## config.mk

```make
export PLATFORM = ihp-sg13g2
export DESIGN_NAME = seg7_bcd_feed
export DESIGN_NICKNAME = d
export VERILOG_FILES = /design/src/rtl/seg7_pkg.sv /design/src/rtl/seg7_decode.sv /design/src/rtl/seg7_bcd_feed.sv
export SDC_FILE = /design/constraint.sdc
export NUM_CORES = 1
export LEC_CHECK = 0
export BUFFER_PORTS_ARGS = -buffer_cell sg13g2_buf_2
export CAP_MARGIN = 15
export CORE_ASPECT_RATIO = 1.5
export CORE_MARGIN = 20
export CORE_UTILIZATION = 58
export DETAILED_ROUTE_END_ITERATION = 10
export PLACE_DENSITY = 0.83
export SYNTH_ARGS = -nofsm -noshare
export SYNTH_HDL_FRONTEND = slang
export SYNTH_SLANG_ARGS = --single-unit
```

## constraint.sdc

```tcl
create_clock -name clk -period 2 [get_ports clk]
set_clock_uncertainty 0.2 [all_clocks]
set_input_delay 0.4 -clock clk [delete_from_list [all_inputs] [get_ports clk]]
set_output_delay 0.4 -clock clk [all_outputs]
set_load 0.05 [all_outputs]
```

## src/rtl/seg7_pkg.sv

```systemverilog
// seg7_pkg: BCD digit type, segment bit indices and active-high digit patterns
package seg7_pkg;
  typedef logic [3:0] bcd_digit_t;
  localparam int SEG_A = 0;
  localparam int SEG_B = 1;
  localparam int SEG_C = 2;
  localparam int SEG_D = 3;
  localparam int SEG_E = 4;
  localparam int SEG_F = 5;
  localparam int SEG_G = 6;
  localparam logic [6:0] SEG_0 = 7'h3F;
  localparam logic [6:0] SEG_1 = 7'h06;
  localparam logic [6:0] SEG_2 = 7'h5B;
  localparam logic [6:0] SEG_3 = 7'h4F;
  localparam logic [6:0] SEG_4 = 7'h66;
  localparam logic [6:0] SEG_5 = 7'h6D;
  localparam logic [6:0] SEG_6 = 7'h7D;
  localparam logic [6:0] SEG_7 = 7'h07;
  localparam logic [6:0] SEG_8 = 7'h7F;
  localparam logic [6:0] SEG_9 = 7'h6F;
  localparam logic [6:0] SEG_BLANK = 7'h00;
endpackage

```

## src/rtl/seg7_decode.sv

```systemverilog
// seg7_decode: combinational BCD digit to seven-segment pattern; codes 10..15 blank
module seg7_decode
  import seg7_pkg::*;
(
  input  bcd_digit_t digit,
  output logic [6:0] seg
);
  always_comb begin
    seg = SEG_BLANK;
    case (digit)
      4'd0: seg = SEG_0;
      4'd1: seg = SEG_1;
      4'd2: seg = SEG_2;
      4'd3: seg = SEG_3;
      4'd4: seg = SEG_4;
      4'd5: seg = SEG_5;
      4'd6: seg = SEG_6;
      4'd7: seg = SEG_7;
      4'd8: seg = SEG_8;
      4'd9: seg = SEG_9;
      default: seg = SEG_BLANK;
    endcase
  end
endmodule

```

## src/rtl/seg7_bcd_feed.sv

```systemverilog
// seg7_bcd_feed: button-driven two-digit BCD up/down counter feeding a registered segment word.
// Define SEG7_LZB_EN to blank the tens digit when it is zero.
module seg7_bcd_feed
  import seg7_pkg::*;
#(
  parameter int MAX_COUNT = 99
) (
  input  logic        clk,
  input  logic        rst,
  input  logic        inc,
  input  logic        dec,
  input  logic        clr,
  output logic [13:0] both7seg,
  output logic [7:0]  bcd,
  output logic        ovf,
  output logic        unf,
  output logic        upd
);
  localparam bcd_digit_t MAX_T = bcd_digit_t'(MAX_COUNT / 10);
  localparam bcd_digit_t MAX_O = bcd_digit_t'(MAX_COUNT % 10);
`ifdef SEG7_LZB_EN
  localparam logic [13:0] SEG_RST = {SEG_BLANK, SEG_0};
`else
  localparam logic [13:0] SEG_RST = {SEG_0, SEG_0};
`endif
  logic [1:0] inc_s, dec_s;
  logic inc_p, dec_p, inc_e, dec_e, up, dn, at_max, at_zero;
  bcd_digit_t ones, tens, ones_n, tens_n;
  logic [6:0] seg_t, seg_o, seg_tb;
  logic [13:0] seg_n;
  assign inc_e = inc_s[1] & ~inc_p;
  assign dec_e = dec_s[1] & ~dec_p;
  assign up = inc_e & ~dec_e & ~clr;
  assign dn = dec_e & ~inc_e & ~clr;
  assign at_max = (tens == MAX_T) && (ones == MAX_O);
  assign at_zero = (tens == 4'd0) && (ones == 4'd0);
  always_comb begin
    ones_n = (clr || (up && at_max)) ? 4'd0 :
             up ? ((ones == 4'd9) ? 4'd0 : ones + 4'd1) :
             dn ? (at_zero ? MAX_O : (ones == 4'd0) ? 4'd9 : ones - 4'd1) : ones;
    tens_n = (clr || (up && at_max)) ? 4'd0 :
             up ? ((ones == 4'd9) ? tens + 4'd1 : tens) :
             dn ? (at_zero ? MAX_T : (ones == 4'd0) ? tens - 4'd1 : tens) : tens;
  end
  seg7_decode u_dec_t (.digit(tens), .seg(seg_t));
  seg7_decode u_dec_o (.digit(ones), .seg(seg_o));
`ifdef SEG7_LZB_EN
  assign seg_tb = (tens == 4'd0) ? SEG_BLANK : seg_t;
`else
  assign seg_tb = seg_t;
`endif
  assign seg_n = {seg_tb, seg_o};
  assign bcd = {tens, ones};
  always_ff @(posedge clk) begin
    if (rst) begin
      inc_s    <= '0;
      dec_s    <= '0;
      inc_p    <= 1'b0;
      dec_p    <= 1'b0;
      ones     <= '0;
      tens     <= '0;
      ovf      <= 1'b0;
      unf      <= 1'b0;
      both7seg <= SEG_RST;
      upd      <= 1'b0;
    end else begin
      inc_s    <= {inc_s[0], inc};
      dec_s    <= {dec_s[0], dec};
      inc_p    <= inc_s[1];
      dec_p    <= dec_s[1];
      ones     <= ones_n;
      tens     <= tens_n;
      ovf      <= up & at_max;
      unf      <= dn & at_zero;
      both7seg <= seg_n;
      upd      <= seg_n != both7seg;
    end
  end
endmodule
```

## Word level (Yosys, flattened, before mapping)

Memory sizes are Yosys's and may differ from the RTL's. A register that Yosys moved wholly into a read port is not among the register bits.
Index checks and enable logic that the tools add are counted.

| cells by class | value |
|---|---|
| add/subtract/negate cells | 4 |
| equal/unequal tests | 4 |
| muxes and demuxes | 14 |
| bitwise operators | 13 |
| reduce and logical (&&, ||, !) cells | 10 |

Operators by type and width:

| kind | count |
|---|---|
| $mux W4 | 14 |
| $ne A14 B14 Y1 | 1 |
| $add A4 B1 Y4 const B | 2 |
| $and A1 B1 Y1 | 8 |
| $eq A4 B4 Y1 const B | 2 |
| $logic_not A4 Y1 | 2 |
| $sub A4 B1 Y4 const B | 2 |
| $not A1 Y1 | 5 |
| $logic_and A1 B1 Y1 | 3 |
| $reduce_and A3 Y1 | 1 |
| $reduce_bool A3 Y1 | 1 |
| $ne A2 B1 Y1 const B | 1 |
| $reduce_bool A2 Y1 | 1 |
| $reduce_or A2 Y1 | 1 |
| $logic_or A1 B1 Y1 | 1 |

| storage, ports and cells | value |
|---|---|
| register bits | 31 |
| bits in read-only memories | 224 |
| input bits | 5 |
| output and inout port bits | 25 |
| word-level logic and storage cells | 57 |
| memories | 2 |

Memories:

| memory | words | width | read ports | clocked after memory_dff | write ports | line | source |
|---|---|---|---|---|---|---|---|
| (name not given) | 16 | 7 | 1 | 1 | 0 | seg7_decode.sv:10 | `case (digit)` |
| (name not given) | 16 | 7 | 1 | 1 | 0 | seg7_decode.sv:10 |  |

## Longest topological paths before layout

Gate-level depths: netlist of the first run.

| logic depth | value |
|---|---|
| depth in word-level cells | 9 |
| mapped depth | 9 |
| gate-level depth less buffers | 8 |

## By module

From an unflattened synthesis of the first run, not the netlist that was laid out.

| second synthesis, totals | value |
|---|---|
| cells, all modules | 205 |
| area total of the unflattened synthesis | 3303.9 um^2 |

By module, submodules not included:

| module | instances | cells an instance | area each (um^2) | seq. area each (um^2) |
|---|---|---|---|---|
| seg7_bcd_feed | 1 | 156 | 2841.3 | 1518.7 |
| seg7_decode at u_dec_t | 1 | 26 | 254.0 | 0.0 |
| seg7_decode at u_dec_o | 1 | 23 | 208.6 | 0.0 |

## Worst setup path after synthesis of the first run

Ideal clock, no wire load.

| timing | value |
|---|---|
| path type | flip-flop to flip-flop |
| from | register ones[0] |
| to | register u_dec_t.seg[3] (netlist name) |
| setup time | 0.120 ns |
| arrival time | 1.495 ns |
| required time | 1.680 ns |
| slack | 0.185 ns |
| cell stages (with the launch flop) | 10 |
| path buffers | 1 |
| clock period less this slack | 1.815 ns |
| cell sequence | dfrbpq_1 > buf_8 > or4_1 > or4_1 > nor4_1 > nor4_2 > nand2b_1 > inv_2 > or4_1 > and4_1 |

| on the way | value |
|---|---|
| longest elaborated chain between the ends | 7 |
| elaborated cells between the ends (all ways) | 15 |
| classes of those cells | eq/ne: 2; mux: 5; reduce/logical: 8 |

Ends and longest elaborated chain:

| what | line | source |
|---|---|---|
| start, declared | seg7_bcd_feed.sv:28 | `bcd_digit_t ones, tens, ones_n, tens_n;` |
| start signal, assigned | seg7_bcd_feed.sv:71 | `ones <= ones_n;` |
| $logic_not A4 Y1 | seg7_bcd_feed.sv:36, seg7_bcd_feed.sv:43 |  |
| $logic_and A1 B1 Y1 | seg7_bcd_feed.sv:36 | `assign at_zero = (tens == 4'd0) && (ones == 4'd0);` |
| $mux W4 (2 in a row) | seg7_bcd_feed.sv:43 | `dn ? (at_zero ? MAX_T : (ones == 4'd0) ? tens - 4'd1 : tens) : tens;` |
| $mux W4 | seg7_bcd_feed.sv:42 | `up ? ((ones == 4'd9) ? tens + 4'd1 : tens) :` |
| $mux W4 (no line) | n/a |  |
| $mux W4 (no line) * | n/a |  |

Mark *: on every way between the ends. The rest lies on a longest branch, timed or not. The select of a mux whose other input is x is not followed.
A chain may end at the register's enable or synchronous reset.

## Final worst setup path of the first run

| timing | value |
|---|---|
| from | register ones[0] |
| to | register u_dec_t.seg[3] (netlist name) |

| on the way | value |
|---|---|
| longest elaborated chain between the ends | 7 |
| elaborated cells between the ends (all ways) | 15 |
| classes of those cells | eq/ne: 2; mux: 5; reduce/logical: 8 |

Ends and longest elaborated chain:

| what | line |
|---|---|
| $logic_not A4 Y1 | seg7_bcd_feed.sv:36, seg7_bcd_feed.sv:43 |
| $logic_and A1 B1 Y1 | seg7_bcd_feed.sv:36 |
| $mux W4 (2 in a row) | seg7_bcd_feed.sv:43 |
| $mux W4 | seg7_bcd_feed.sv:42 |
| $mux W4 (no line) | n/a |
| $mux W4 (no line) * | n/a |

Marked as above.

==> run_results.csv, run 1 <==
group,metric,value,unit
sta,setup_violations,0,
die,taps,0,
worst_setup_path,arrival,1.75,ns
sta,holdWs,0.06878,ns
placement,finalWeightedCongestion,0.4833,
die,die_y,144.1,um
logic_synthesis,synth.top_cell.area_share,52.65,%
die,core,6793,um2
cts,clk_latency,0.23,ns
logic_synthesis,synth_most_common_cell,"dfrbpq_1",
sta,worst_pin_slew,0.3290,ns
die,die_w,109.4,um
sta,drv_slew,0,
cts,cts_hold_buf,0,
layout,n_antenna_cell,0,
layout,stdcell_count,336,
placement,hpwlAfterDp,5372,um
cts,clk_pin_slew_worst_paths,0.05,ns
die,fp.dieArea,15760,um2
power_and_ir_drop,power_density,324.4,nW/um2
worst_setup_path,critPathKind,"reg -> reg",
worst_hold_path,holdCritPathClass,"reg -> reg",
die,rows,26,
global_routing,grt_overflow,0,
routing,dr_wl_metal3,2390,um
sta,timing.final.crit_share,91.84,%
cts,cts_max_path_buffers,2,
logic_synthesis,ys_ff_latch,45,
worst_setup_path,crit_required,1.91,ns
routing,drt_iter0_markers,153,
layout,utilization,73.08,%
sta,slew_headroom,86.88,%
cts,postCtsSetupBuffers,0,
worst_setup_path,rr_endpoint,"u_dec_t.seg[3]",
layout,area_growth,18.54,%
die,start_util,61.65,%
layout,layout-drive-gt1-share,13.39,%
logic_synthesis,yosys-top-cells-area,"dfrbpq_1, xnor2_1, o21ai_1, or2_1, nor2_1",
logic_synthesis,syn_area,4188,um2
sta,rsz0062_at_grt,"false",
worst_setup_path,reg2reg_from,"ones[0]",
logic_synthesis,ys_warn_count,1,
routing,num_vias,1834,
logic_synthesis,ys_types,36,
cts,cts_tree,"built",
cts,cts_repair_resize_count,0,
routing,drtAntennaViolNets,0,
worst_setup_path,crit_end,"u_dec_t.seg[3]",
sta,drv_fanout,0,
logic_synthesis,syn_area_per_cell,17.52,um2
layout,layout.nets,340,
cts,cts_sinks,45,
global_routing,grt_pass1_wl,10680,um
status,run_status,"finished, final reports clean",
job,drv_cap,0,
routing,drt_drc_violations_left,0,
worst_setup_path,r2r_cells,8,
power_and_ir_drop,ir_drop,1851,uV
worst_hold_path,holdPathStages,1,
global_routing,grt_usage,6.187,%
worst_setup_path,critical_path.max_fanout,7,
die,ioPinCount,30,
logic_synthesis,synth_cells,239,
cts,cts-htree-levels,3,
worst_setup_path,crit_path_end_kind,"flip-flop",
logic_synthesis,synth_area_leader_cell,"dfrbpq_1",
logic_synthesis,synthFlopType,"dfrbpq_1",
power_and_ir_drop,leakage,138.1,nW
cts,cts_root_buffer,"buf_4",
global_routing,grt_pass1_vias,1751,
sta,fmax,544.4,MHz
placement,place_inst,324,
routing,wl_metal4,293,um
sta,fin_tns_setup,0,ns
routing,wl,6738,um
worst_setup_path,startpoint_type,"flip-flop",
global_routing,antenna_found_initial,0,
placement,portBuffers,29,
sta,min_period,1.837,ns
worst_setup_path,reg2reg_slack,0.16,ns
routing,firstDrtPassIters,4,
cts,cts_made_buffers,9,
logic_synthesis,ys_seq_area_share,52.65,%
worst_setup_path,cp-startpoint,"ones[0]",
logic_synthesis,synthTopCellsByCount,"dfrbpq_1, o21ai_1, nor2_1, xnor2_1, or2_1",
global_routing,grt_max_degree,9,
routing,wl_metal2,4054,um
routing,routed_via_density,5.458,
routing,post_drt_wl_per_cell,20.05,um
sta,hold_violations,0,
state kept, by name, summed over array words and instances (netlist names):
name,count
u_dec_t.seg,7
inc_p,1
dec_s,2
tens,4
u_dec_o.seg,7
both7seg,14
dec_p,1
unf,1
inc_s,2
upd,1
ovf,1
ones,4
final cells by class:
type,count,area (um2)
clock inverters,3,16.33
multi-input cells,173,1807
repair buffers,50,415.5
clock buffers,9,130.6
tie cells,45,326.6
inverters,11,63.50
flip-flops and latches,45,2205
fillers,322,1829
kinds of logic (layout without fill, tap and decap cells):
| group | count (synthesis) | after routing | synth area share [%] |
|---|---|---|---|
| compound gates | 44 | 44 | 10.52 |
| other cells | 1 | 45 | 0.1733 |
| flops | 45 | 45 | 52.65 |
| mux | 4 | 4 | 2.210 |
| buf+inv | 20 | 73 | 4.030 |
| xor+xnor | 20 | 20 | 6.933 |
| simple gates | 105 | 105 | 23.48 |
metrics by stage:
stage	power, mW	worst slack (ns)	cell area (um2)
after floorplan	1.241	0.1853	4507
after global placement	1.259	0.08396	4817
after CTS	1.622	0.1771	4964
final	1.610	0.1633	4964
after detailed placement	1.261	0.01589	4817
after global routing	1.661	0.03964	4964
critical path, cell delays in order, from the launching register on:
cell	delay, ns
dfrbpq_1	0.24
or4_1	0.25
or4_1	0.22
nor4_1	0.24
nor4_2	0.10
nand2b_1	0.14
inv_2	0.08
or4_1	0.11
and4_1	0.14
power by group:
group / internal (mW) / switching, mW
combinational: 0.0269 / 0.0523
clock: 0.170 / 0.192
sequential: 1.16 / 0.00515
total: 1.36 / 0.250
layout by cell type, fill, tap and decap left out, types with 7 or more instances in the layout:
cell	n
buf_4	9
tiehi	45
nor2_1	19
nand2_1	13
o21ai_1	22
nor4_1	7
nand2b_1	8
buf_1	21
xnor2_1	17
buf_2	29
a21oi_1	10
inv_1	12
nor2b_1	13
dfrbpq_1	45
or2_1	16
worst min-delay path by stage:
| stage | endpoint | startpoint | slack, ns |
|---|---|---|---|
| floorplan | dec_s[1] | dec_s[0] | 0.05 |
| global placement | dec_s[1] | dec_s[0] | 0.06 |
| detailed placement | dec_s[1] | dec_s[0] | 0.06 |
| CTS | dec_s[1] | dec_s[0] | 0.07 |
| global route | dec_s[1] | dec_s[0] | 0.08 |
| finish | dec_s[1] | dec_s[0] | 0.07 |
per-layer routing:
metal   up-vias  track usage [%]  share of wire [%]
Metal5        -                0                  0
Metal4        0          0.02982                4.3
Metal3       48            7.928                 35
Metal2      776            18.10                 60
Metal1     1010                -                  -
Note: power is estimated with default switching activity, not from simulation.
==> inputs of run 2 (changes only) <==
--- a/config.mk
+++ b/config.mk
@@ -9,9 +9,10 @@
 export CAP_MARGIN = 15
 export CORE_ASPECT_RATIO = 1.5
 export CORE_MARGIN = 20
-export CORE_UTILIZATION = 58
+export CORE_UTILIZATION = 55
 export DETAILED_ROUTE_END_ITERATION = 10
-export PLACE_DENSITY = 0.83
+export PLACE_DENSITY = 0.82
 export SYNTH_ARGS = -nofsm -noshare
 export SYNTH_HDL_FRONTEND = slang
+export SYNTH_HIERARCHICAL = 1
 export SYNTH_SLANG_ARGS = --single-unit
==> run 2 against run 1 <==
  * Setup slack improved by 0.32 ns
  * Global-route usage decreased by 0.094 points
  * Non-clock buffer count decreased by 3
  * Count of clock-buffer cells in the layout unchanged
  * Final area decreased by 20%
  * Via count decreased by 14%
  * Wire length decreased by 15%
  * Synthesized cell count decreased by 14%
  * Critical endpoint is now upd
  * Largest cell class is now multi-input combinational cells
==> run_results.csv, run 2 <==
group,metric,value,unit
die,taps,0,
routing,drtAntennaViolNets,0,
sta,timing.final.crit_share,76.06,%
worst_setup_path,slowest_delay,0.25,ns
logic_synthesis,ys_types,35,
worst_setup_path,critical_path.most_common_cell,"nor2b_1",
cts,cts-htree-levels,3,
sta,min_period,1.521,ns
cts,cts_repair_resize_count,0,
layout,multi_input_area,1657,um2
logic_synthesis,ys_ff_latch,31,
layout,fillCellCount,287,
worst_setup_path,rr_endpoint,"upd",
logic_synthesis,syn_area,3304,um2
layout,top_register,"both7seg",
layout,area_growth,19.93,%
sta,drv_slew,0,
worst_setup_path,critPathKind,"reg -> reg",
layout,reg_top3,"both7seg: 14 flops, ones: 4 flops, tens: 4 flops",
worst_setup_path,reg2reg_slack,0.48,ns
worst_setup_path,crit_path_end_kind,"flip-flop",
global_routing,grt_pass1_wl,8992,um
sta,worst_pin_slew,0.3442,ns
worst_hold_path,holdCritPathClass,"reg -> reg",
global_routing,grt_usage,6.093,%
logic_synthesis,synthTopCellsByCount,"dfrbpq_1, nor2_1, or2_1, o21ai_1, xnor2_1",
logic_synthesis,synth_area_leader_cell,"dfrbpq_1",
placement,hpwlAfterDp,4600,um
cts,cts_hold_buf,0,
sta,holdWs,0.06617,ns
power_and_ir_drop,ir_drop,3107,uV
status,run_status,"finished, final reports clean",
power_and_ir_drop,power_density,301.4,nW/um2
worst_setup_path,r2r_cells,8,
placement,place_inst,275,
cts,cts_made_buffers,9,
cts,cts_max_path_buffers,2,
placement,portBuffers,29,
power_and_ir_drop,leakage,127.3,nW
layout,n_antenna_cell,0,
worst_hold_path,hp-start,"inc_s[0]",
worst_hold_path,worstHoldEndpoint,"inc_s[1]",
logic_synthesis,synth_cells,205,
routing,drt_iter0_markers,103,
die,ioPinCount,30,
worst_hold_path,holdPathStages,1,
worst_setup_path,reg2reg_from,"ones[1]",
worst_setup_path,cp_cell_sequence,"buf_1, nor2b_1, a22oi_1, nor2b_1, xnor2_1, nand4_1, nor3_1, a21oi_1",
sta,setup_violations,0,
job,drv_cap,0,
global_routing,grt_overflow,0,
die,start_util,57.92,%
logic_synthesis,synth.top_cell.area_share,45.97,%
worst_setup_path,cp_slowest_cell,"dfrbpq_1",
die,die_w,103.3,um
placement,finalWeightedCongestion,0.4799,
layout,stdcell_count,285,
die,die_y,134.9,um
cts,cts_tree,"built",
sta,fmax,657.4,MHz
die,core,5704,um2
layout,largest_register_ff_count,14,
worst_setup_path,arrival,1.42,ns
logic_synthesis,ys_warn_count,5,
routing,drt_drc_violations_left,0,
logic_synthesis,synth_most_common_cell,"dfrbpq_1",
routing,post_drt_wl_per_cell,20.04,um
logic_synthesis,syn_area_per_cell,16.12,um2
worst_setup_path,crit_required,1.90,ns
global_routing,antenna_found_initial,0,
layout,layout-drive-gt1-share,17.89,%
logic_synthesis,yosys-top-cells-area,"dfrbpq_1, xnor2_1, or2_1, o21ai_1, a21oi_1",
cts,cts_sinks,31,
cts,cts_root_buffer,"buf_4",
sta,drv_fanout,0,
worst_setup_path,startpoint_type,"flip-flop",
layout,layout_common_cells,"dfrbpq_1, tiehi, buf_2, buf_1",
logic_synthesis,ys_seq_area_share,45.97,%
layout,layout.nets,291,
sta,rsz0062_at_grt,"false",
worst_setup_path,cp-startpoint,"ones[1]",
cts,clk_latency,0.22,ns
power_and_ir_drop,p_total,1.194,mW
cts,postCtsSetupBuffers,0,
sta,slew_headroom,86.27,%
worst_setup_path,critical_path.max_fanout,8,
cts,clk_pin_slew_worst_paths,0.04,ns
sta,fin_tns_setup,0,ns
global_routing,grt_max_degree,9,
routing,routed_via_density,5.526,
sta,hold_violations,0,
global_routing,grt_pass1_vias,1442,
die,fp.dieArea,13940,um2
routing,firstDrtPassIters,4,
layout,seq_area,1519,um2
layout,utilization,69.47,%
logic_synthesis,synthFlopType,"dfrbpq_1",
die,rows,24,
routing,num_vias,1575,
routing,wl,5711,um
-- run 2: changes by cell type after synthesis, sizes merged, moves of 3 or more --
cell / previous run / this run
nand3: 4 / 7
or4: 4 / 1
o21ai: 22 / 15
nor4: 8 / 4
dfrbpq: 45 / 31
nand2: 13 / 10
a21oi: 11 / 15
nor2: 19 / 16
inv: 11 / 6
-- run 2: report_power, final --
group / internal [mW] / total (mW) / switching (mW)
Combinational: 0.0245 / 0.0691 / 0.0446
Clock: 0.165 / 0.305 / 0.140
Sequential: 0.816 / 0.820 / 0.00355
-- run 2: cell families after synthesis --
group / synth area share [%]
AND/OR/NAND/NOR: 29.76
AO/OA/AOI/OAI: 11.80
flip-flops: 45.97
XOR/XNOR: 7.469
buffers and inverters: 3.679
multiplexers: 1.098
other: 0.2197
-- run 2: metrics by stage --
stage	instance area, um2	setup WS (ns)
final	3963	0.4789
after global routing	3963	0.3694
after CTS	3963	0.4777
after detailed placement	3827	0.4938
after global placement	3827	0.5353
after floorplan	3522	0.4480
-- run 2: final cells by class --
class                   instances  area share [%]
clock buffers                   9           3.297
clock inverters                 1          0.1374
flip-flops and latches         31           38.32
inverters                       6          0.8242
repair buffers                 47           9.936
tie cells                      31           5.678
multi-input cells             160           41.80
-- run 2: how the worst max path moves through the flow --
stage                to  slack (ns)  cells after the start
floorplan           upd        0.45                      8
global placement    upd        0.54                      8
detailed placement  upd        0.49                      8
CTS                 upd        0.48                      8
global route        upd        0.37                      8
finish              upd        0.48                      8
-- run 2: metal layers --
metal	GRT usage, %	wire length, um	vias to the layer above
Metal5	0	0	-
Metal1	-	-	852
Metal3	7.067	2027	40
Metal4	0	199	0
Metal2	19.17	3484	683
-- run 2: worst max-delay path, delay by kind of cell, from the launching register on --
kind / cells / cell delay (ns)
AOI/OAI and AO/OA: 2 / 0.18
xor gates and xnor gates: 1 / 0.12
DFF: 1 / 0.25
buffers and inverters: 1 / 0.18
and+or+nand+nor: 4 / 0.48
==> inputs of run 3 (changes only) <==
--- a/config.mk
+++ b/config.mk
@@ -5,6 +5,7 @@
 export SDC_FILE = /design/constraint.sdc
 export NUM_CORES = 1
 export LEC_CHECK = 0
+export ABC_AREA = 1
 export BUFFER_PORTS_ARGS = -buffer_cell sg13g2_buf_2
 export CAP_MARGIN = 15
 export CORE_ASPECT_RATIO = 1.5
==> constraint.sdc (replaced) <==
create_clock -name clk -period 1.6 [get_ports clk]
set_clock_uncertainty 0.2 [all_clocks]
set_input_delay 0.32 -clock clk [delete_from_list [all_inputs] [get_ports clk]]
set_output_delay 0.32 -clock clk [all_outputs]
set_load 0.05 [all_outputs]
==> run 3 against run 2 <==
  * Wire length fell by 2.2%
  * Area after synthesis fell by 0.49%
  * First-iteration DRC count fell by 22%
  * Final area barely moved
  * Non-clock buffer count fell by 6
  * Final cell count rose by 8.1%
  * Count of clock-buffer cells in the layout did not move
  * Clock power rose by 26%
  * Via count rose by 1.0%
  * Sequential power rose by 28%
  * Critical endpoint unchanged
  * Largest cell class is now flip-flops and latches
==> run_results.csv, run 3 <==
group,metric,value,unit
worst_setup_path,reg2reg_from,"ones[1]",
global_routing,grt_pass1_wl,8712,um
power_and_ir_drop,leakage,126.7,nW
layout,stdcell_count,308,
job,drv_cap,0,
worst_setup_path,crit_required,1.49,ns
die,core,5704,um2
placement,place_inst,298,
layout,top_register,"both7seg",
logic_synthesis,synth_xor_xnor_area_share,6.181,%
routing,firstDrtPassIters,4,
worst_setup_path,cp.depth,8,
layout,area_growth,20.58,%
worst_setup_path,critPathKind,"reg -> reg",
routing,drtAntennaViolNets,0,
worst_setup_path,crit_end,"upd",
sta,drv_slew,0,
routing,wl,5588,um
logic_synthesis,ys_warn_count,5,
sta,hold_violations,0,
cts,postCtsSetupBuffers,0,
worst_setup_path,crit_family,"simple AND/OR/NAND/NOR gates",
power_and_ir_drop,p_total,1.609,mW
global_routing,grt_overflow,0,
logic_synthesis,ys_types,29,
worst_setup_path,reg2reg_slack,0.09,ns
logic_synthesis,synth.top_cell.area_share,46.19,%
sta,drv_fanout,0,
die,fp.dieArea,13890,um2
worst_setup_path,arrival,1.40,ns
worst_setup_path,critical_path.max_fanout,6,
logic_synthesis,ys_seq_area_share,46.19,%
routing,drt_drc_violations_left,0,
sta,holdWs,0.05505,ns
routing,post_drt_wl_per_cell,18.14,um
sta,timing.final.crit_share,94.46,%
logic_synthesis,synthMuxAreaShare,0.5519,%
die,start_util,57.63,%
worst_setup_path,startpoint_type,"flip-flop",
global_routing,grt_usage,6.022,%
worst_setup_path,rr_endpoint,"upd",
status,run_status,"finished, final reports clean",
worst_setup_path,cp-startpoint,"ones[1]",
worst_setup_path,cp_cell_sequence,"buf_1, nor2b_1, o21ai_1, nand2_1, xnor2_1, nand4_1, nor3_1, a21oi_1",
routing,drt_iter0_markers,80,
global_routing,antenna_found_initial,0,
logic_synthesis,synth_comb_area_leader,"simple AND/OR/NAND/NOR gates",
sta,worst_slack,0.08863,ns
logic_synthesis,synth_area_leader_cell,"dfrbpq_1",
placement,hpwlAfterDp,4552,um
cts,cts_made_buffers,9,
cts,cts_repair_resize_count,0,
worst_setup_path,crit_path_end_kind,"flip-flop",
global_routing,grt_max_degree,9,
cts,cts_hold_buf,0,
power_and_ir_drop,power_density,405.8,nW/um2
cts,cts_max_path_buffers,2,
placement,place_area,3828,um2
logic_synthesis,synthFlopType,"dfrbpq_1",
cts,cts-htree-levels,3,
logic_synthesis,yosys-top-cells-area,"dfrbpq_1, nand2_1, inv_1, nand2b_1, xnor2_1",
cts,cts_root_buffer,"buf_4",
routing,routed_via_density,5.166,
die,die_y,134.7,um
layout,n_antenna_cell,0,
placement,pre_cts_ws,0.08213,ns
cts,cts_tree,"built",
power_and_ir_drop,ir_drop,2634,uV
sta,fmax,661.7,MHz
placement,finalWeightedCongestion,0.4834,
sta,slew_headroom,92.78,%
worst_setup_path,slowest_delay,0.26,ns
routing,num_vias,1591,
logic_synthesis,syn_area,3288,um2
logic_synthesis,synthTopCellsByCount,"nand2_1, dfrbpq_1, inv_1, nor2_1, nand2b_1",
sta,min_period,1.511,ns
layout,reg_top3,"both7seg: 14 flops, ones: 4 flops, tens: 4 flops",
worst_setup_path,cp_slowest_cell,"dfrbpq_1",
placement,portBuffers,29,
sta,worst_pin_slew,0.1810,ns
sta,rsz0062_at_grt,"false",
logic_synthesis,synth_simple_gate_area_share,30.52,%
global_routing,grt_pass1_vias,1475,
sta,fin_tns_setup,0,ns
logic_synthesis,ys_ff_latch,31,
layout,layout-drive-gt1-share,22.08,%
layout,final_common_cell,"nand2_1",
cts,clk_latency,0.22,ns
logic_synthesis,synth-compound-area-share,8.716,%
cts,clk_pin_slew_worst_paths,0.04,ns
logic_synthesis,synth_cells,230,
sta,setup_violations,0,
logic_synthesis,syn_area_per_cell,14.29,um2
layout,layout.nets,314,
die,rows,24,
layout,stdcell_area,3964,um2
die,ioPinCount,30,
cts,cts_sinks,31,
die,taps,0,
layout,utilization,69.50,%
worst_hold_path,holdCritPathClass,"in -> reg",
worst_setup_path,crit_buf_inv,1,
die,die_w,103.1,um
layout,layout_common_cells,"nand2_1, dfrbpq_1, tiehi, buf_2, inv_1",
logic_synthesis,synth_most_common_cell,"nand2_1",
worst_setup_path,r2r_cells,8,
layout,largest_register_ff_count,14,
## run 3: cell types whose count changed after synthesis, sizes merged, moves of 6 or more
cell,before,now
and2,6,0
inv,6,35
nand2,10,50
nand2b,9,15
or2,18,0
xnor2,15,8
## run 3: how the worst min path moves through the flow
stage / startpoint / to / slack [ns] / cells after the start
2_1_floorplan: dec_s[0] / dec_s[1] / 0.05 / 1
3_3_place_gp: inc_s[0] / inc_s[1] / 0.05 / 1
3_5_place_dp: dec_s[0] / dec_s[1] / 0.05 / 1
4_1_cts: dec / dec_s[0] / 0.04 / 2
5_1_grt: inc / inc_s[0] / 0.04 / 2
6_report: dec / dec_s[0] / 0.06 / 2
## run 3: cell families after synthesis
kind of cell              count (synthesis)
AOI/OAI and AO/OA                        29
xor gates and xnor gates                 14
buffers and inverters                    38
DFF                                      31
muxes                                     1
other                                     1
and+or+nand+nor                         116
## run 3: area by class of cell
cell class / instances / area (um2)
fill: 293 / 1740
clock buffer: 9 / 130.6
timing repair buffer: 41 / 352.0
sequential: 31 / 1519
inverter: 35 / 221.4
multi-input combinational: 160 / 1511
clock inverter: 1 / 5.443
tie: 31 / 225.0
## run 3: worst reg2reg max path: cells and delay by family, from the launching register on
| kind | cells | stage delay, ns |
|---|---|---|
| compound gates | 2 | 0.16 |
| buf+inv | 1 | 0.16 |
| simple gates | 4 | 0.49 |
| flops | 1 | 0.26 |
| xor+xnor | 1 | 0.11 |
## run 3: report_power, final
group          internal [mW]  total [mW]  switching (mW)
logic                 0.0639       0.176           0.112
clock network          0.207       0.383           0.176
registers               1.04        1.05          0.0112
total                   1.31        1.61           0.299
## run 3: routing by layer
metal | global-route usage (%) | up-vias | routed length, um | part of all wire (%)
Metal1 | - | 871 | - | -
Metal2 | 18.23 | 664 | 3343 | 60
Metal3 | 7.351 | 52 | 1926 | 34
Metal4 | 0.1802 | 4 | 312 | 5.6
Metal5 | 0 | - | 6 | 0.11
